This run uses the ASAP7 PDK with modified .lib files. The gates' delay, capacitance and power values were changed, so the results differ from those of the original ASAP7. The other PDK files (.lef, .gds, wire RC) are unchanged.

File: src/rtl/uart_rx_fifo_pkg.sv
// Shared UART constants and FIFO operation encoding used by the UART receive path.
package uart_rx_fifo_pkg;

  // Default byte width and depth (log2) shared by uart_rx and the receive FIFO.
  localparam int UART_DATA_W = 8;
  localparam int UART_ADDR_W = 4;

  // Per-cycle FIFO operation, encoded as {push, pop}.
  typedef enum logic [1:0] {
    OP_IDLE = 2'b00,
    OP_POP  = 2'b01,
    OP_PUSH = 2'b10,
    OP_BOTH = 2'b11
  } fifo_op_e;

endpackage

File: src/rtl/uart_fifo_mem.sv
// Storage array for the UART receive FIFO: synchronous write, address-indexed read, no reset.
module uart_fifo_mem
  import uart_rx_fifo_pkg::*;
#(
  parameter int DATA_W = UART_DATA_W,
  parameter int ADDR_W = UART_ADDR_W
) (
  input  logic              clk,
  input  logic              we_i,
  input  logic [ADDR_W-1:0] waddr_i,
  input  logic [DATA_W-1:0] wdata_i,
  input  logic [ADDR_W-1:0] raddr_i,
  output logic [DATA_W-1:0] rdata_o
);

  logic [DATA_W-1:0] mem_q [2**ADDR_W];

  // Write the accepted byte into the slot addressed by the write pointer.
  always_ff @(posedge clk) begin
    if (we_i) begin
      mem_q[waddr_i] <= wdata_i;
    end
  end

  // Read port is purely address-indexed; the caller registers the result.
  assign rdata_o = mem_q[raddr_i];

endmodule

File: src/rtl/uart_rx_fifo.sv
// Receive FIFO between the UART receiver and its consumer: pointer, occupancy and
// overflow control around a uart_fifo_mem storage array, with a registered pop port.
module uart_rx_fifo
  import uart_rx_fifo_pkg::*;
#(
  parameter int DATA_W = UART_DATA_W,
  parameter int ADDR_W = UART_ADDR_W
) (
  input  logic              clk,
  input  logic              reset,
  input  logic              rx_done,
  input  logic [DATA_W-1:0] rx_data,
  input  logic              rd_en,
  output logic [DATA_W-1:0] rd_data,
  output logic              rd_valid,
  output logic              empty,
  output logic              full,
  output logic [ADDR_W:0]   count,
  output logic              overflow,
  input  logic              clr_ovf
);

  localparam logic [ADDR_W:0]   DEPTH    = {1'b1, {ADDR_W{1'b0}}};
  localparam logic [ADDR_W:0]   CNT_ZERO = {(ADDR_W+1){1'b0}};
  localparam logic [ADDR_W:0]   CNT_ONE  = {{ADDR_W{1'b0}}, 1'b1};
  localparam logic [ADDR_W-1:0] PTR_ONE  = {{(ADDR_W-1){1'b0}}, 1'b1};

  logic [ADDR_W-1:0] wr_ptr_q, wr_ptr_d;
  logic [ADDR_W-1:0] rd_ptr_q, rd_ptr_d;
  logic [ADDR_W:0]   count_q, count_d;
  logic [DATA_W-1:0] rd_data_q, rd_data_d;
  logic              rd_valid_q, rd_valid_d;
  logic              overflow_q, overflow_d;
  logic [DATA_W-1:0] mem_rdata_s;
  logic              push_s, pop_s, drop_s;
  fifo_op_e          op_s;

  uart_fifo_mem #(
    .DATA_W (DATA_W),
    .ADDR_W (ADDR_W)
  ) u_mem (
    .clk     (clk),
    .we_i    (push_s),
    .waddr_i (wr_ptr_q),
    .wdata_i (rx_data),
    .raddr_i (rd_ptr_q),
    .rdata_o (mem_rdata_s)
  );

  // Accept logic and next-state computation; a pop frees a slot so a push into a full FIFO still lands.
  always_comb begin
    pop_s      = rd_en && (count_q != CNT_ZERO);
    push_s     = rx_done && ((count_q != DEPTH) || pop_s);
    drop_s     = rx_done && !push_s;
    op_s       = fifo_op_e'({push_s, pop_s});
    wr_ptr_d   = wr_ptr_q;
    rd_ptr_d   = rd_ptr_q;
    count_d    = count_q;
    rd_data_d  = rd_data_q;
    rd_valid_d = 1'b0;
    overflow_d = overflow_q;

    case (op_s)
      OP_PUSH: count_d = count_q + CNT_ONE;
      OP_POP:  count_d = count_q - CNT_ONE;
      OP_BOTH: count_d = count_q;
      OP_IDLE: count_d = count_q;
      default: count_d = count_q;
    endcase

    if (push_s) begin
      wr_ptr_d = wr_ptr_q + PTR_ONE;
    end else begin
      wr_ptr_d = wr_ptr_q;
    end

    if (pop_s) begin
      rd_ptr_d   = rd_ptr_q + PTR_ONE;
      rd_data_d  = mem_rdata_s;
      rd_valid_d = 1'b1;
    end else begin
      rd_ptr_d   = rd_ptr_q;
      rd_data_d  = rd_data_q;
      rd_valid_d = 1'b0;
    end

    // A drop in the same cycle as a clear keeps the flag set.
    if (drop_s) begin
      overflow_d = 1'b1;
    end else if (clr_ovf) begin
      overflow_d = 1'b0;
    end else begin
      overflow_d = overflow_q;
    end
  end

  // State registers; reset discards stored bytes and any in-flight pop.
  always_ff @(posedge clk or negedge reset) begin
    if (!reset) begin
      wr_ptr_q   <= {ADDR_W{1'b0}};
      rd_ptr_q   <= {ADDR_W{1'b0}};
      count_q    <= CNT_ZERO;
      rd_data_q  <= {DATA_W{1'b0}};
      rd_valid_q <= 1'b0;
      overflow_q <= 1'b0;
    end else begin
      wr_ptr_q   <= wr_ptr_d;
      rd_ptr_q   <= rd_ptr_d;
      count_q    <= count_d;
      rd_data_q  <= rd_data_d;
      rd_valid_q <= rd_valid_d;
      overflow_q <= overflow_d;
    end
  end

  assign rd_data  = rd_data_q;
  assign rd_valid = rd_valid_q;
  assign overflow = overflow_q;
  assign count    = count_q;
  assign empty    = (count_q == CNT_ZERO);
  assign full     = (count_q == DEPTH);

endmodule

File: config.mk
export PLATFORM = asap7
export DESIGN_NAME = uart_rx_fifo
export DESIGN_NICKNAME = d
export VERILOG_FILES = /design/src/rtl/uart_rx_fifo_pkg.sv /design/src/rtl/uart_fifo_mem.sv /design/src/rtl/uart_rx_fifo.sv
export SDC_FILE = /design/constraint.sdc
export NUM_CORES = 1
export LEC_CHECK = 0
export BUFFER_PORTS_ARGS = -buffer_cell BUFx2_ASAP7_75t_R
export CELL_PAD_IN_SITES_DETAIL_PLACEMENT = 1
export CELL_PAD_IN_SITES_GLOBAL_PLACEMENT = 1
export CORE_MARGIN = 3
export CORE_UTILIZATION = 50
export CORNER = TC
export CTS_CLUSTER_SIZE = 20
export DETAILED_ROUTE_END_ITERATION = 7
export PLACE_DENSITY_LB_ADDON = 0.1
export SYNTH_ARGS = -nofsm -noshare
export SYNTH_HDL_FRONTEND = slang
export SYNTH_SLANG_ARGS = --single-unit
export TC_NLDM_LIB_FILES = /design/modified/asap7sc7p5t_AO_RVT_TT_nldm_211120.lib /design/modified/asap7sc7p5t_INVBUF_RVT_TT_nldm_220122.lib /design/modified/asap7sc7p5t_OA_RVT_TT_nldm_211120.lib /design/modified/asap7sc7p5t_SIMPLE_RVT_TT_nldm_211120.lib /design/modified/asap7sc7p5t_SEQ_RVT_TT_nldm_220123.lib
File: constraint.sdc
# times in ps, capacitances in fF
create_clock -name clk -period 300 [get_ports clk]
set_input_delay 15 -clock clk [delete_from_list [all_inputs] [get_ports clk]]
set_output_delay 15 -clock clk [all_outputs]
set_load 3 [all_outputs]
File: asap7_excerpts/config.mk
# Excerpt of asap7/config.mk
# The design's config.mk overrides what is set with ?=.
export DONT_USE_CELLS          = *x1p*_ASAP7* *xp*_ASAP7*
export DONT_USE_CELLS          += SDF* ICG*
export MIN_ROUTING_LAYER       ?= M2
export MIN_CLK_ROUTING_LAYER   ?= M4
export MAX_ROUTING_LAYER       ?= M7
File: asap7_excerpts/tech.lef
# Excerpt of asap7/lef/asap7_tech_1x_201209.lef
LAYER M2
  TYPE ROUTING ;
  DIRECTION HORIZONTAL ;
  WIDTH 0.018 ;
  PITCH 0.045 0.036 ;
END M2
LAYER M3
  TYPE ROUTING ;
  DIRECTION VERTICAL ;
  PITCH 0.036 ;
  WIDTH 0.018 ;
END M3
LAYER M4
  TYPE ROUTING ;
  DIRECTION HORIZONTAL ;
  PITCH 0.048 ;
  WIDTH 0.024 ;
END M4
LAYER M5
  TYPE ROUTING ;
  DIRECTION VERTICAL ;
  PITCH 0.048 ;
  WIDTH 0.024 ;
END M5
LAYER M6
  TYPE ROUTING ;
  DIRECTION HORIZONTAL ;
  PITCH 0.064 ;
  WIDTH 0.032 ;
END M6
LAYER M7
  TYPE ROUTING ;
  DIRECTION VERTICAL ;
  PITCH 0.064 ;
  WIDTH 0.032 ;
  TYPE ROUTING ;
  DIRECTION VERTICAL ;
END M7
# Excerpt of asap7/lef/asap7sc7p5t_28_R_1x_220121a.lef
SITE asap7sc7p5t
  CLASS CORE ;
  SIZE 0.054 BY 0.270 ;
END asap7sc7p5t
File: asap7_excerpts/setRC.tcl
# Excerpt of asap7/setRC.tcl
# Resistance in kohm and capacitance in fF, per um of wire. Final timing uses extracted values instead.
set_layer_rc -layer M2 -resistance 4.62311E-02 -capacitance 1.84542E-01
set_layer_rc -layer M3 -resistance 3.63251E-02 -capacitance 1.53955E-01
set_layer_rc -layer M4 -resistance 2.03083E-02 -capacitance 1.89434E-01
set_layer_rc -layer M5 -resistance 1.93005E-02 -capacitance 1.71593E-01
set_layer_rc -layer M6 -resistance 1.18619E-02 -capacitance 1.76146E-01
set_layer_rc -layer M7 -resistance 1.25311E-02 -capacitance 1.47030E-01
set_wire_rc -signal -resistance 3.23151E-02 -capacitance 1.73323E-01
set_wire_rc -clock -resistance 5.13971E-02 -capacitance 1.44549E-01
File: asap7_excerpts/modified/cells.lib
/* modified .lib (not the original values) */
/* Excerpt of the modified library that the flow read. It holds, for a selection of cell families,
   the type with the most total area after synthesis of the first run. Some cells of the worst setup
   path after layout of the first run are included. Delay tables are given for some arcs of that
   path, cut to the rows and columns near its slews and loads. Where several tables fit an arc's
   edges, the slowest sets its delay; tables that set no delay on this path are left out. The other
   tables are samples, cut to their first index points. Units and nominal conditions, the same in
   each file, are given once. Other cells, attributes and tables are omitted. */
/* /design/modified/asap7sc7p5t_AO_RVT_TT_nldm_211120.lib (modified) */
library (asap7sc7p5t_AO_RVT_TT_nldm_211120) {
  delay_model : table_lookup;
  capacitive_load_unit (1,ff);
  leakage_power_unit : "1pW";
  time_unit : "1ps";
  voltage_unit : "1V";
  nom_voltage : 0.7;
  lu_table_template (delay_template_7x7_x1) {
    variable_1 : input_net_transition;
    variable_2 : total_output_net_capacitance;
  }
  power_lut_template (power_template_7x7_x1) {
    variable_1 : input_transition_time;
    variable_2 : total_output_net_capacitance;
  }
  cell (AO21x1_ASAP7_75t_R) {
    area : 0.08748;
    leakage_power () {
      value : 116.48;
    }
    pin (Y) {
      direction : output;
      function : "(A1 * A2) + (B)";
      max_capacitance : 46.08;
      internal_power () {
        related_pin : "B";
        when : "(!A1 * !A2)";
        rise_power (power_template_7x7_x1) {
          index_1 ("5, 10, 20");
          index_2 ("0.72, 1.44, 2.88");
          values ( \
            "0.106126, 0.110382, 0.113867", \
            "0.101758, 0.105774, 0.109387", \
            "0.0974778, 0.100863, 0.105422" \
          );
        }
      }
    }
    pin (A1) {
      direction : input;
      capacitance : 0.561585;
    }
    pin (A2) {
      direction : input;
      capacitance : 0.57572;
    }
    pin (B) {
      direction : input;
      capacitance : 0.576444;
    }
  }
  cell (AOI21x1_ASAP7_75t_R) {
    area : 0.11664;
    pin (Y) {
      direction : output;
      function : "(!A1 * !B) + (!A2 * !B)";
      max_capacitance : 23.04;
      timing () {
        related_pin : "B";
        timing_sense : negative_unate;
        timing_type : combinational;
        when : "(A1 * !A2)";
        cell_fall (delay_template_7x7_x1) {
          index_1 ("40, 80, 160");
          index_2 ("0.72, 1.44");
          values ( \
            "8.37552, 10.4425", \
            "11.0872, 13.905", \
            "14.8034, 18.5775" \
          );
        }
      }
    }
    pin (A1) {
      direction : input;
      capacitance : 1.12365;
    }
    pin (A2) {
      direction : input;
      capacitance : 0.972922;
    }
    pin (B) {
      direction : input;
      capacitance : 1.14571;
    }
  }
}
/* /design/modified/asap7sc7p5t_INVBUF_RVT_TT_nldm_220122.lib (modified) */
library (asap7sc7p5t_INVBUF_RVT_TT_nldm_211120) {
  lu_table_template (delay_template_7x7_x1) {
    variable_1 : input_net_transition;
    variable_2 : total_output_net_capacitance;
  }
  cell (BUFx2_ASAP7_75t_R) {
    area : 0.0729;
    leakage_power () {
      value : 94.1339;
    }
    pin (Y) {
      direction : output;
      function : "A";
      max_capacitance : 92.16;
      timing () {
        related_pin : "A";
        timing_sense : positive_unate;
        timing_type : combinational;
        cell_rise (delay_template_7x7_x1) {
          index_1 ("5, 10");
          index_2 ("1.44, 2.88, 5.76");
          values ( \
            "11.9974, 14.3463, 18.579", \
            "13.2567, 15.5563, 19.8666" \
          );
        }
      }
    }
    pin (A) {
      direction : input;
      capacitance : 0.443452;
    }
  }
  cell (INVx1_ASAP7_75t_R) {
    area : 0.04374;
    leakage_power () {
      value : 41.9502;
    }
    pin (Y) {
      direction : output;
      function : "!A";
      max_capacitance : 46.08;
      timing () {
        related_pin : "A";
        timing_sense : negative_unate;
        timing_type : combinational;
        cell_fall (delay_template_7x7_x1) {
          index_1 ("20, 40");
          index_2 ("1.44, 2.88, 5.76");
          values ( \
            "12.3044, 16.9296, 25.4812", \
            "16.3968, 22.6165, 32.2451" \
          );
        }
      }
    }
    pin (A) {
      direction : input;
      capacitance : 0.551736;
    }
  }
}
/* /design/modified/asap7sc7p5t_OA_RVT_TT_nldm_211120.lib (modified) */
library (asap7sc7p5t_OA_RVT_TT_nldm_211120) {
  lu_table_template (delay_template_7x7_x1) {
    variable_1 : input_net_transition;
    variable_2 : total_output_net_capacitance;
  }
  cell (OA21x2_ASAP7_75t_R) {
    area : 0.10206;
    leakage_power () {
      value : 144.036;
    }
    pin (Y) {
      direction : output;
      function : "(A1 * B) + (A2 * B)";
      max_capacitance : 92.16;
      timing () {
        related_pin : "A1";
        timing_sense : positive_unate;
        timing_type : combinational;
        cell_rise (delay_template_7x7_x1) {
          index_1 ("5, 10");
          index_2 ("1.44, 2.88");
          values ( \
            "21.8763, 25.7012", \
            "23.4537, 27.276" \
          );
        }
      }
    }
    pin (A1) {
      direction : input;
      capacitance : 0.549137;
    }
    pin (A2) {
      direction : input;
      capacitance : 0.579042;
    }
    pin (B) {
      direction : input;
      capacitance : 0.566927;
    }
  }
}
/* /design/modified/asap7sc7p5t_SIMPLE_RVT_TT_nldm_211120.lib (modified) */
library (asap7sc7p5t_SIMPLE_RVT_TT_nldm_211120) {
  lu_table_template (delay_template_7x7_x1) {
    variable_1 : input_net_transition;
    variable_2 : total_output_net_capacitance;
  }
  power_lut_template (power_template_7x7_x1) {
    variable_1 : input_transition_time;
    variable_2 : total_output_net_capacitance;
  }
  cell (AND2x2_ASAP7_75t_R) {
    area : 0.08748;
    leakage_power () {
      value : 125.82;
    }
    pin (Y) {
      direction : output;
      function : "(A * B)";
      max_capacitance : 92.16;
    }
    pin (A) {
      direction : input;
      capacitance : 0.502659;
    }
    pin (B) {
      direction : input;
      capacitance : 0.547375;
    }
  }
  cell (AND4x2_ASAP7_75t_R) {
    area : 0.11664;
    pin (Y) {
      direction : output;
      function : "(A * B * C * D)";
      max_capacitance : 92.16;
      timing () {
        related_pin : "D";
        timing_sense : positive_unate;
        timing_type : combinational;
        cell_rise (delay_template_7x7_x1) {
          index_1 ("20, 40");
          index_2 ("2.88, 5.76, 11.52");
          values ( \
            "30.6126, 36.0582, 45.3057", \
            "32.5639, 38.0066, 47.251" \
          );
        }
      }
    }
    pin (A) {
      direction : input;
      capacitance : 0.617866;
    }
    pin (B) {
      direction : input;
      capacitance : 0.573201;
    }
    pin (C) {
      direction : input;
      capacitance : 0.57063;
    }
    pin (D) {
      direction : input;
      capacitance : 0.588449;
    }
  }
  cell (FAx1_ASAP7_75t_R) {
    area : 0.20412;
    leakage_power () {
      value : 207.945;
    }
    pin (CON) {
      direction : output;
      function : "(!A * !B) + (!A * !CI) + (!B * !CI)";
      max_capacitance : 46.08;
      timing () {
        related_pin : "CI";
        timing_sense : negative_unate;
        timing_type : combinational;
        when : "(!A * B)";
        cell_rise (delay_template_7x7_x1) {
          index_1 ("5, 10, 20, 40, 80");
          index_2 ("0.72, 1.44, 2.88, 5.76");
          values ( \
            "15.0087, 19.7306, 28.9817, 47.3066", \
            "16.2586, 20.9609, 30.2196, 48.7164", \
            "18.7031, 23.4761, 32.7221, 51.1863", \
            "23.881, 28.823, 38.0734, 56.421", \
            "31.1371, 37.7947, 48.7813, 67.295" \
          );
        }
      }
    }
    pin (SN) {
      direction : output;
      function : "(A * B * !CI) + (A * !B * CI) + (!A * B * CI) + (!A * !B * !CI)";
      max_capacitance : 46.08;
    }
    pin (A) {
      direction : input;
      capacitance : 1.27887;
    }
    pin (B) {
      direction : input;
      capacitance : 1.3977;
    }
    pin (CI) {
      direction : input;
      capacitance : 1.04612;
    }
  }
  cell (NAND2x1_ASAP7_75t_R) {
    area : 0.08748;
    leakage_power () {
      value : 79.3749;
    }
    pin (Y) {
      direction : output;
      function : "(!A) + (!B)";
      max_capacitance : 46.08;
      timing () {
        related_pin : "A";
        timing_sense : negative_unate;
        timing_type : combinational;
        cell_rise (delay_template_7x7_x1) {
          index_1 ("5, 10");
          index_2 ("0.72, 1.44");
          values ( \
            "10.5846, 13.6081", \
            "12.3343, 15.4571" \
          );
        }
      }
    }
    pin (A) {
      direction : input;
      capacitance : 0.762441;
    }
    pin (B) {
      direction : input;
      capacitance : 0.762555;
    }
  }
  cell (NOR2x1_ASAP7_75t_R) {
    area : 0.08748;
    leakage_power () {
      value : 91.0897;
    }
    pin (Y) {
      direction : output;
      function : "(!A * !B)";
      max_capacitance : 46.08;
      timing () {
        related_pin : "B";
        timing_sense : negative_unate;
        timing_type : combinational;
        cell_fall (delay_template_7x7_x1) {
          index_1 ("5, 10, 20");
          index_2 ("1.44, 2.88, 5.76, 11.52");
          values ( \
            "8.54315, 12.6471, 20.706, 36.7941", \
            "9.92586, 14.1425, 22.1697, 38.2994", \
            "12.7573, 17.0856, 25.1971, 41.2963" \
          );
        }
      }
      internal_power () {
        related_pin : "B";
        rise_power (power_template_7x7_x1) {
          index_1 ("5, 10");
          index_2 ("0.72, 1.44");
          values ( \
            "0.148253, 0.151158", \
            "0.143552, 0.148023" \
          );
        }
      }
    }
    pin (A) {
      direction : input;
      capacitance : 0.811102;
    }
    pin (B) {
      direction : input;
      capacitance : 0.823916;
    }
  }
  cell (OR2x2_ASAP7_75t_R) {
    area : 0.08748;
    leakage_power () {
      value : 157.695;
    }
    pin (Y) {
      direction : output;
      function : "(A) + (B)";
      max_capacitance : 92.16;
      timing () {
        related_pin : "A";
        timing_sense : positive_unate;
        timing_type : combinational;
        cell_rise (delay_template_7x7_x1) {
          index_1 ("5, 10");
          index_2 ("1.44, 2.88, 5.76");
          values ( \
            "13.6438, 16.1316, 20.5821", \
            "14.9447, 17.4443, 21.8968" \
          );
        }
      }
    }
    pin (A) {
      direction : input;
      capacitance : 0.521919;
    }
    pin (B) {
      direction : input;
      capacitance : 0.536387;
    }
  }
  cell (TIEHIx1_ASAP7_75t_R) {
    area : 0.04374;
    leakage_power () {
      value : 0.701466;
    }
    pin (H) {
      direction : output;
      function : "1";
    }
  }
  cell (XNOR2x2_ASAP7_75t_R) {
    area : 0.16038;
    leakage_power () {
      value : 122.999;
    }
    pin (Y) {
      direction : output;
      function : "(A * B) + (!A * !B)";
      max_capacitance : 92.16;
      timing () {
        related_pin : "B";
        timing_sense : negative_unate;
        timing_type : combinational;
        when : "!A";
        cell_rise (delay_template_7x7_x1) {
          index_1 ("5, 10, 20");
          index_2 ("1.44, 2.88, 5.76");
          values ( \
            "27.3549, 30.5583, 36.3848", \
            "28.8453, 32.0273, 37.8549", \
            "31.7405, 34.9466, 40.7756" \
          );
        }
      }
    }
    pin (A) {
      direction : input;
      capacitance : 0.807304;
    }
    pin (B) {
      direction : input;
      capacitance : 0.780489;
    }
  }
}
/* /design/modified/asap7sc7p5t_SEQ_RVT_TT_nldm_220123.lib (modified) */
library (asap7sc7p5t_SEQ_RVT_TT_nldm_220123) {
  lu_table_template (delay_template_7x7) {
    variable_1 : input_net_transition;
    variable_2 : total_output_net_capacitance;
  }
  power_lut_template (passive_power_template_7x1) {
    variable_1 : input_transition_time;
  }
  cell (DFFASRHQNx1_ASAP7_75t_R) {
    area : 0.37908;
    pin (QN) {
      direction : output;
      function : "IQN";
      max_capacitance : 46.08;
      timing () {
        related_pin : "CLK";
        timing_sense : non_unate;
        timing_type : rising_edge;
        cell_rise (delay_template_7x7) {
          index_1 ("5, 10, 20");
          index_2 ("1.44, 2.88, 5.76, 11.52");
          values ( \
            "41.225, 47.4512, 57.7494, 75.4725", \
            "42.4828, 48.7132, 59.012, 76.7354", \
            "44.9449, 51.1685, 61.4638, 79.2021" \
          );
        }
      }
    }
    pin (CLK) {
      direction : input;
      capacitance : 0.439754;
    }
    pin (D) {
      direction : input;
      capacitance : 0.533595;
    }
    pin (RESETN) {
      direction : input;
      capacitance : 0.7028;
    }
    pin (SETN) {
      direction : input;
      capacitance : 1.02548;
    }
    ff (IQN,IQNN) {
      clear : "!SETN";
      clocked_on : "CLK";
      next_state : "!D";
      preset : "!RESETN";
    }
  }
  cell (DFFHQNx1_ASAP7_75t_R) {
    area : 0.2916;
    leakage_power () {
      value : 197.574;
    }
    pin (QN) {
      direction : output;
      function : "IQN";
      max_capacitance : 46.08;
    }
    pin (CLK) {
      direction : input;
      capacitance : 0.450999;
      internal_power () {
        when : "(!D * !QN)";
        fall_power (passive_power_template_7x1) {
          index_1 ("5, 10, 20");
          values ( \
            "0.447593, 0.444916, 0.440315" \
          );
        }
      }
    }
    pin (D) {
      direction : input;
      capacitance : 0.530881;
    }
    ff (IQN,IQNN) {
      clocked_on : "CLK";
      next_state : "!D";
    }
  }
}
# results with the modified .lib
# --- Cells and area after synthesis of the first run, for the excerpt's cell types ---
synth_cell_usage:
  columns: ["cell_type", "count", "total_area_um2"]
  rows:
  - ["DFFHQNx1", 128, 37.325]
  - ["AO21x1", 172, 15.047]
  - ["NOR2x1", 112, 9.798]
  - ["DFFASRHQNx1", 23, 8.719]
  - ["AND2x2", 73, 6.386]
  - ["BUFx2", 52, 3.791]
  - ["NAND2x1", 28, 2.449]
  - ["OA21x2", 18, 1.837]
  - ["INVx1", 33, 1.443]
  - ["XNOR2x2", 6, 0.962]
  - ["AOI21x1", 4, 0.467]
  - ["FAx1", 2, 0.408]
  - ["OR2x2", 4, 0.350]
  - ["AND4x2", 1, 0.117]
  - ["TIEHIx1", 1, 0.044]
  - ["other types (24)", 93, 12.685]
  - ["all cells", 750, 101.827]

# --- Slew, load and delay along the final worst setup path of the first run ---
# Extracted parasitics: loads include the wires, and delays are computed at the effective capacitance, not at the whole load.
layout_path_start:
  kind: "register to register"
  launch_clk_at_ps: 53.7
layout_path_arcs:
  columns: ["cell_type", "arc", "edges", "input_wire_delay_ps", "in_slew_ps", "output_load_fF", "arc_delay_ps", "out_arrival_ps"]
  rows:
  - ["DFFASRHQNx1", "CLK to QN", "rise to rise", 0.0, 11.2, 3.33, 50.4, 104.2]
  - ["AND4x2", "D to Y", "rise to rise", 0.4, 32.2, 10.78, 44.6, 149.2]
  - ["AO21x1", "A2 to Y", "rise to rise", 1.7, 43.2, 1.53, 17.3, 168.2]
  - ["NOR2x1", "B to Y", "rise to fall", 0.1, 11.0, 4.39, 18.4, 186.7]
  - ["FAx1", "CI to CON", "fall to rise", 0.5, 35.1, 1.28, 26.4, 213.6]
  - ["INVx1", "A to Y", "rise to fall", 0.1, 36.9, 1.69, 16.8, 230.5]
  - ["FAx1", "CI to CON", "fall to rise", 0.1, 18.9, 2.03, 26.9, 257.5]
  - ["AOI21x1", "B to Y", "rise to fall", 0.1, 45.3, 0.94, 9.4, 267.0]
  - ["AO21x1", "B to Y", "fall to fall", 0.1, 10.5, 0.97, 13.7, 280.8]
  - ["XNOR2x2", "B to Y", "fall to rise", 0.1, 7.1, 0.63, 26.2, 307.1]
layout_path_end:
  t_arrival_ps: 307.1
  required_time_ps: 341.9
  slack_ps: 34.8

# results with the modified .lib
==> metrics.md, run 1 <==
| Metric | Value |
|---|---|
| Largest fanout on the critical path | 12 |
| Synth cell types | 39 |
| Worst-case clock buffer depth | 2 |
| Reg-to-Reg Start | count[3] |
| Final Wtd Congestion | 0.551 |
| Predominant post-synthesis flop cell | DFFHQNx1 |
| Worst skew pair latency | between 50 and 60 ps |
| Worst slew margin | approximately three fifths |
| First-pass GRT wire length | roughly 3400 um |
| Worst Clk Skew | approximately 4.3 ps |
| Core Rows | between 50 and 60 |
| Power, Total | a little under 3 mW |
| Critical path class | reg -> reg |
| Worst Tran Pin Value | between 100 and 150 ps |
| CP startpoint | count[3] |
| Mean Syn Cell Area | 0.136 um2 |
| Status | completed |
| Critical path required time | 342 ps |
| Post-route ant nets | 0 |
| Final HPWL DP | 1500 um |
| Die Area | slightly above 400 um2 |
| Flip-flop and latch count after synthesis | between 150 and 200 |
| Power Density | between 20000 and 30000 mW/mm2 |
| Port Buffers | 29 |
| Synth Cell Area | 102 um2 |
| Final wirelength | around 2200 um |
| CP arrival | 307 ps |
| Setup TNS | 0 ps |
| CTS resizes | 0 |
| TritonCTS clock tree | built |
| Die Wd | 20.3 um |
| Area Growth Syn to Fin | 8.43% |
| Initial core utilization | 52.1% |
| Critical path endpoint category | register |
| I/O pin count | 30 |
| # hold bufs at CTS | 19 |
| Final Max Tran Viols | 0 |
| Largest net degree at the start of global routing | 66 |
| Layout cell share with drive strength beyond 1 | a little over a quarter |
| Fin crit share | 88.4% |
| Worst Setup Start Kind | register |
| Gate Count Post-Synth | 750 |
| Async SR Flop Fraction | between 10% and 20% |
| GRT Util Overall | about 6.6% |
| Die Ht | about 20 um |
| Total count of hold-check failures in the final report | 0 |
| Drt drc | 0 |
| Place WS | around 38 ps |
| Vias in the first global route | 6236 |
| Total gr overflow | 0 |
| Post-layout min period | between 200 and 300 ps |
| Post-CTS Setup Bufs | 0 |
| CTS Sinks | roughly 150 |
| Max rail drop VDD | around 5.9 mV |
| Number of antenna diodes | 0 |
| Synth Warn # | 1 |
| Vias | 6669 |
| Worst hold path type | in -> reg |
| Final setup violation count | 0 |
| # Max-Cap Violations | 0 |
| DR iter-0 viols | ~190 |
| # nets final | between 700 and 800 |
| Register area share after synthesis | approximately 45% |
| DR WL/cell | about 2.5 um |
| First-pass DRT Iterations | 5 |
| RSZ-0062 raised after global routing | false |
| CTS Root Cell | BUFx4 |
| CORE AREA | 196 um2 |
| Final WS setup | ~35 ps |
| H-tree level count | 4 |
| Upper clock frequency limit | about 3800 MHz |
| CTS clk-pin slew, worst paths | 11 ps |
| Num CTS Buffers | 17 |
| Hold path startpoint | rx_data[4] |
| Vias per cell | 7.45 |
| Leak pwr | ~71 nW |
[worst paths after layout]
check	depth (start not counted)	slack, ps	end
max	9	35	count[3]
min	3	4	u_mem.mem_q[14][4]
max reg2reg	9	35	count[3]
min reg2reg	1	40	u_mem.mem_q[6][1]
max in group asynchronous	4	271	rd_data[0]
min in group asynchronous	4	9	wr_ptr_q[2]
[layout make-up]
| cell class | count | area, um2 |
|---|---|---|
| Inverter | 34 | 1.52 |
| Sequential cell | 151 | 46.0 |
| Timing Repair Buffer | 54 | 4.13 |
| Clock inverter | 11 | 1.30 |
| Clock buffer | 21 | 4.23 |
| Tie cell | 23 | 1.01 |
| Fill cell | 1297 | 85.1 |
| Multi-Input combinational cell | 499 | 49.2 |
| Tap cell | 102 | 2.97 |
[critical path: stages (launching register included)]
cell	delay (ps)
DFFASRHQNx1	50
AND4x2	45
AO21x1	17
NOR2x1	18
FAx1	26
INVx1	17
FAx1	27
AOI21x1	9
AO21x1	14
XNOR2x2	26
[state kept, by name, summed over array words and instances, names as in the netlist]
signal,count
rd_valid,1
rd_ptr_q,4
rd_data,8
u_mem.mem_q,128
overflow,1
wr_ptr_q,4
count,5
[cell usage in the layout, fill, tap and decap left out, drive strengths merged, types with 6 or more instances in the layout]
cell / instances
AND2: 73
AND3: 6
AO21: 172
AO221: 29
BUF: 75
DFFASRHQN: 23
DFFHQN: 128
INV: 44
NAND2: 28
NOR2: 113
OA21: 18
OA222: 7
OAI21: 8
TIEHI: 23
XNOR2: 8
[cells by family (layout without fill, tap and decap cells)]
logic type,after synthesis,after routing,synth area share (%)
other,1,23,0.0430
AND/OR/NAND/NOR,241,241,21.8
AO/OA/AOI/OAI,248,248,24.8
flip-flops,151,151,45.2
adder cells (fa/ha/maj),2,2,0.401
buffers and inverters,99,120,6.40
XOR/XNOR,8,8,1.29
[per-layer routing]
layer	vias up	GRT usage, %	share of wire [%]	wire [um]
M1	2563	-	-	-
M2	3787	14.9	41	914
M3	279	13.5	50	1120
M4	40	1.68	6.9	154
M5	0	1.55	2.0	44
M6	0	0	0	0
M7	-	0	0	0
[through the flow]
stage                     cell area (um2)  util, %  hold slack [ps]  std cells
after floorplan                       103        -           -0.449        772
after global placement                103     52.9             24.6        843
final                                 110     56.5             3.61        895
after global routing                  110     56.5            0.740        895
after detailed placement              103     52.9             24.5        843
after CTS                             110     56.4             1.40        894
[power by group]
group	switching [mW]	internal, mW
logic	0.621	0.691
clock network	0.238	0.269
registers	0.215	0.910
total	1.07	1.87
[cell usage after synthesis (7+ instances only)]
cell type | instances | share of area [%]
DFFHQNx1 | 128 | 37
AO21x1 | 172 | 15
NOR2x1 | 112 | 9.6
OAI21x1 | 8 | 0.92
DFFASRHQNx1 | 23 | 8.6
BUFx2 | 52 | 3.7
NAND2x1 | 28 | 2.4
INVx1 | 33 | 1.4
BUFx3 | 11 | 0.95
OA222x2 | 7 | 1.2
AND2x2 | 73 | 6.3
AO221x1 | 29 | 4.2
OA21x2 | 18 | 1.8
Note: power is estimated with default switching activity, not from simulation.
==> run 2: changes to the inputs <==
CTS_BUF_LIST = BUFx8_ASAP7_75t_R BUFx16f_ASAP7_75t_R   (was not set)
# results with the modified .lib
==> run 2 against run 1 <==
Against the previous run:
- worst setup slack improved by 0.40 ps
- sequential share of layout area decreased by 0.57 points
- worst hold slack worse by 2.4 ps
- non-clock buffer count shrank 4
- global-route usage up 0.074 points
- routed wire length is 1.7% higher
- maximum frequency up 0.15%
- highest routed layer unchanged
==> metrics.md, run 2 (same netlist as run 1, synthesis figures left out) <==
| Metric | Value |
|---|---|
| Worst Setup Start Kind | register |
| Critical path required time | about 340 ps |
| Reg2reg end | count[3] |
| Post-layout min period | roughly 260 ps |
| Core Rows | between 50 and 60 |
| Total count of hold-check failures in the final report | 0 |
| Total gr overflow | 0 |
| FILL cells | approximately 1.3k |
| Worst Tran Pin Value | around 130 ps |
| Power, Total | 3.09 mW |
| Vias per cell | approximately 7.5 |
| H-tree level count | 4 |
| Upper clock frequency limit | 3780 MHz |
| CP startpoint | count[3] |
| Die Area | 411 um2 |
| CTS Sinks | roughly 150 |
| Largest fanout on the critical path | 12 |
| Post-CTS Setup Bufs | 0 |
| Worst hold path type | in -> reg |
| RSZ-0062 raised after global routing | false |
| Finished Layout Cells | slightly below 900 |
| Largest Register | u_mem.mem_q |
| Worst skew pair latency | approximately 55 ps |
| Place WS | 37.9 ps |
| Post-route ant nets | 0 |
| Area Growth Syn to Fin | 9.94% |
| Vias | around 6.7k |
| # hold bufs at CTS | 15 |
| Fin crit share | between 80 and 90% |
| TritonCTS clock tree | built |
| Final setup violation count | 0 |
| CP arrival | 304 ps |
| Leak pwr | 73.1 nW |
| Final WS setup | ~35 ps |
| Initial core utilization | between 50% and 60% |
| Setup crit end | count[3] |
| CTS clk-pin slew, worst paths | slightly below 10 ps |
| Vias in the first global route | 6252 |
| Dpl cells | 843 |
| Num CTS Buffers | 17 |
| Final Wtd Congestion | between 0.5 and 0.6 |
| Layout cell share with drive strength beyond 1 | approximately a quarter |
| CTS resizes | 0 |
| Final core utilization | between 50% and 60% |
| DR WL/cell | between 2 and 3 um |
| Largest net degree at the start of global routing | 66 |
| DR iter-0 viols | between 150 and 200 |
| Power Density | 27600 mW/mm2 |
| Commonest cells after routing, fill and taps aside | AO21x1 (172), DFFHQNx1 (128), NOR2x1 (112) |
| Reg2reg setup slack | 35 ps |
| P_int | between 1.5 and 2 mW |
| Final wirelength | about 2300 um |
| Commonest non-fill, non-tap cell in the layout | AO21x1 |
| Clock Power Share | a little over a fifth |
| Final Max Tran Viols | 0 |
| Share of total power in combinational logic | between 40% and 50% |
| Net switching fraction of the power | between 30% and 40% |
| Final HPWL DP | around 1500 um |
| Setup TNS | 0 ps |
| Max reg flops | roughly 130 |
| GRT Util Overall | approximately 6.6% |
| Die Ht | just over 20 um |
| First-pass GRT wire length | around 3500 um |
| Port Buffers | 29 |
| First-pass DRT Iterations | 4 |
| Flop pwr share | between 30% and 40% |
| # Max-Cap Violations | 0 |
| Status | completed |
| Worst Clk Skew | 10.5 ps |
| # nets final | 791 |
| CORE AREA | 196 um2 |
| Critical path endpoint category | register |
| Die Wd | 20.3 um |
| CTS Root Cell | BUFx8 |
| Reg-to-Reg Start | count[3] |
| Worst r2r path cells | 9 |
| Number of antenna diodes | 0 |
| P_sw | around 1.1 mW |
| Drt drc | 0 |
| Worst slew margin | between 50% and 60% |
| I/O pin count | 30 |
| Max rail drop VDD | between 7 and 8 mV |
| Critical path class | reg -> reg |
| Worst-case clock buffer depth | 2 |
-- run 2: stage by stage --
step	hold WS, ps	area [um2]
finish	1.21	112
global route	1.46	112
CTS	0.657	112
detailed placement	24.5	103
global placement	24.6	103
floorplan	-0.449	103
-- run 2: worst min-delay path by stage --
stage	cells after the start	startpoint	slack (ps)	endpoint
4_1_cts	3	reset	0.7	wr_ptr_q[0]
3_3_place_gp	2	clr_ovf	25	overflow
5_1_grt	3	rx_data[3]	1	u_mem.mem_q[13][3]
3_5_place_dp	2	clr_ovf	24	overflow
2_1_floorplan	0	reset	-0.4	count[0]
6_report	3	rx_data[3]	1	u_mem.mem_q[13][3]
-- run 2: routing by layer --
layer | GRT usage [%] | wire length (um) | vias to the layer above
M1 | - | - | 2555
M2 | 15.0 | 929 | 3816
M3 | 13.9 | 1140 | 285
M4 | 1.80 | 158 | 34
M5 | 1.35 | 42 | 0
M6 | 0 | 0 | 0
M7 | 0 | 0 | -
-- run 2: final cells by class --
class | instances | area, um2 | share of cell area [%]
Multi-Input combinational cell | 499 | 49.2 | 44.0
Sequential cell | 151 | 46.0 | 41.1
Clock buffer | 19 | 5.95 | 5.31
Timing Repair Buffer | 50 | 3.83 | 3.43
Tap cell | 102 | 2.97 | 2.66
Inverter | 34 | 1.52 | 1.35
Clock inverter | 13 | 1.40 | 1.25
Tie cell | 23 | 1.01 | 0.899
-- run 2: critical path, stage by stage (launching register included) --
cell and delay [ps]:
DFFASRHQNx1 50, AND4x2 45, AO21x1 17, NOR2x1 18
FAx1 26, INVx1 17, FAx1 27, AOI21x1 9
AO21x1 14, XNOR2x2 26
-- run 2: power by group through the flow --
stage / clock network [mW] / registers (mW) / logic [mW]
floorplan: 0 / 1.09 / 1.18
global placement: 0 / 1.13 / 1.28
detailed placement: 0 / 1.14 / 1.31
CTS: 0.653 / 1.13 / 1.32
global route: 0.672 / 1.15 / 1.38
finish: 0.650 / 1.13 / 1.32
==> run 3: changes to the inputs <==
CORE_UTILIZATION = 45   (was 50)
clock period = 225 ps   (was 300 ps; I/O delays follow)
# results with the modified .lib
==> run 3 against run 2 <==
Against the previous run:
- combinational power rose by 39%
- first-iteration DRC count rose by 4.9%
- routed wire length fell by 0.88%
- critical path type unchanged
- cell area rose by 2.8%
- clock-buffer cell count rose by 2
- die area rose by 7.8%
- sequential power rose by 31%
- via count rose by 0.63%
==> metrics.md, run 3 (same netlist as run 1, synthesis figures left out) <==
| Metric | Value |
|---|---|
| Largest fanout on the critical path | 2 |
| Critical path class | reg -> reg |
| CP arrival | ~260 ps |
| Total count of hold-check failures in the final report | 0 |
| Die Ht | approximately 21 um |
| Initial core utilization | 46.5% |
| H-tree level count | 4 |
| DR WL/cell | 2.43 um |
| Final Wtd Congestion | 0.532 |
| Crit-path slowest cell | DFFASRHQNx1 |
| Max incr delay on CP | just over 40 ps |
| Vias in the first global route | around 6.5k |
| CTS Sinks | 151 |
| RSZ-0062 raised after global routing | true |
| Reg2reg setup slack | ~3.9 ps |
| CORE AREA | 219 um2 |
| Critical path endpoint category | register |
| Critical path required time | roughly 260 ps |
| Place WS | between 5 and 6 ps |
| Core Rows | 54 |
| First-pass GRT wire length | ~3500 um |
| Upper clock frequency limit | roughly 4500 MHz |
| Max rail drop VDD | 8.91 mV |
| Worst Hold Depth | 3 |
| Die Wd | 21.0 um |
| Most used cell, CP | FAx1 |
| Max reg flops | about 130 |
| Largest Register | u_mem.mem_q |
| Final WS setup | 3.86 ps |
| Worst r2r path cells | 9 |
| First-pass DRT Iterations | 4 |
| Commonest non-fill, non-tap cell in the layout | AO21x1 |
| Vias per cell | 7.27 |
| Final wirelength | roughly 2200 um |
| Post-layout min period | between 200 and 250 ps |
| Design area | around 120 um2 |
| Leak pwr | between 70 and 80 nW |
| Critical Path, Cell by Cell | AND4x2 -> AO21x2 -> NOR2x2 -> FAx1 -> INVx1 -> FAx1 -> AOI21x1 -> AO21x1 -> XNOR2x2 |
| Die Area | ~440 um2 |
| I/O pin count | 30 |
| TritonCTS clock tree | built |
| Commonest cells after routing, fill and taps aside | AO21x1 (171), DFFHQNx1 (128), NOR2x1 (111) |
| Worst Tran Pin Value | about 100 ps |
| Post-route ant nets | 0 |
| Worst-case clock buffer depth | 2 |
| Vias | around 6.7k |
| Layout cell share with drive strength beyond 1 | approximately 28% |
| Port Buffers | 29 |
| CTS clk-pin slew, worst paths | a little under 9 ps |
| Num CTS Buffers | 17 |
| Worst skew pair latency | 53 ps |
| Power Density | about 37000 mW/mm2 |
| DR iter-0 viols | 191 |
| Seq. cell area | between 40 and 50 um2 |
| CTS resizes | 0 |
| # Max-Cap Violations | 0 |
| GRT Util Overall | 6.22% |
| Number of antenna diodes | 0 |
| Worst hold path type | in -> reg |
| Setup TNS | 0 ps |
| DP Area | 106 um2 |
| Final setup violation count | 0 |
| Fin crit share | a little over nine tenths |
| Final HPWL DP | between 1500 and 2000 um |
| Status | completed |
| Worst Clk Skew | 6.64 ps |
| Largest net degree at the start of global routing | 38 |
| Final Max Tran Viols | 0 |
| Area of the multi-input gates | slightly below 50 um2 |
| Final core utilization | a little over half |
| Worst Setup Start Kind | register |
| Drt drc | 0 |
| CTS Root Cell | BUFx8 |
| FILL cells | about 1.5k |
| # nets final | slightly above 800 |
| Total gr overflow | 0 |
| Area Growth Syn to Fin | 13.0% |
| Power, Total | roughly 4.2 mW |
| Worst slew margin | roughly two thirds |
run 3: cell count changes in the layout (fill, tap and decap cells not counted):
cell / before / now
NOR2x1: 112 / 111
INVx4: 1 / 3
AO21x2: 0 / 1
INVx5: 5 / 1
BUFx16f: 18 / 20
BUFx6f: 2 / 3
BUFx3: 3 / 31
AO21x1: 172 / 171
INVx1: 33 / 34
NOR2x2: 1 / 2
INVx6: 2 / 0
INVx2: 3 / 4
run 3: critical path: cells and delay by family, from the launching register on:
family	cells	cell delay, ps
adders and majority gates	2	52
DFF	1	42
AOI/OAI and AO/OA	3	36
and+or+nand+nor	2	35
xor gates and xnor gates	1	26
buffers and inverters	1	18
run 3: timing repair:
item	CTS	global route
endpoints found under the hold margin	130	0
setup buffers	0	5
hold buffers	16	0
endpoints found under the setup margin	0	1
run 3: report_power, final:
group	internal (mW)	switching, mW	leakage, nW
logic	0.982	0.853	39.5
clock network	0.558	0.337	7.95
registers	1.22	0.262	28.8
total	2.76	1.45	76.2
run 3: worst paths after layout:
kind                                    from            endpoint
max reg2reg                         count[3]            count[3]
min in group asynchronous              reset         rd_ptr_q[0]
min reg2reg                u_mem.mem_q[6][0]   u_mem.mem_q[6][0]
max                                 count[3]            count[3]
max in group asynchronous              reset         wr_ptr_q[0]
min                               rx_data[7]  u_mem.mem_q[11][7]
run 3: stage by stage:
step	cells	hold slack, ps
after floorplan	772	-4.20
after global placement	873	21.1
after detailed placement	873	21.3
after CTS	921	0.104
after global routing	926	0.333
final	926	1.88
run 3: layer usage:
layer	up-vias	GRT usage [%]	wire (um)
M1	2612	-	-
M2	3833	13.5	916
M3	246	13.4	1160
M4	41	1.61	128
M5	0	1.40	46
M6	0	0	0
M7	-	0	0
run 3: final cells by class:
class / count / share of cell area [%]
clock buffer: 21 / 5.73
clock inverter: 11 / 0.900
inverter: 34 / 1.32
multi-input combinational: 499 / 42.8
sequential: 151 / 40.0
tap: 108 / 2.74
tie: 23 / 0.874
timing repair buffer: 79 / 5.59
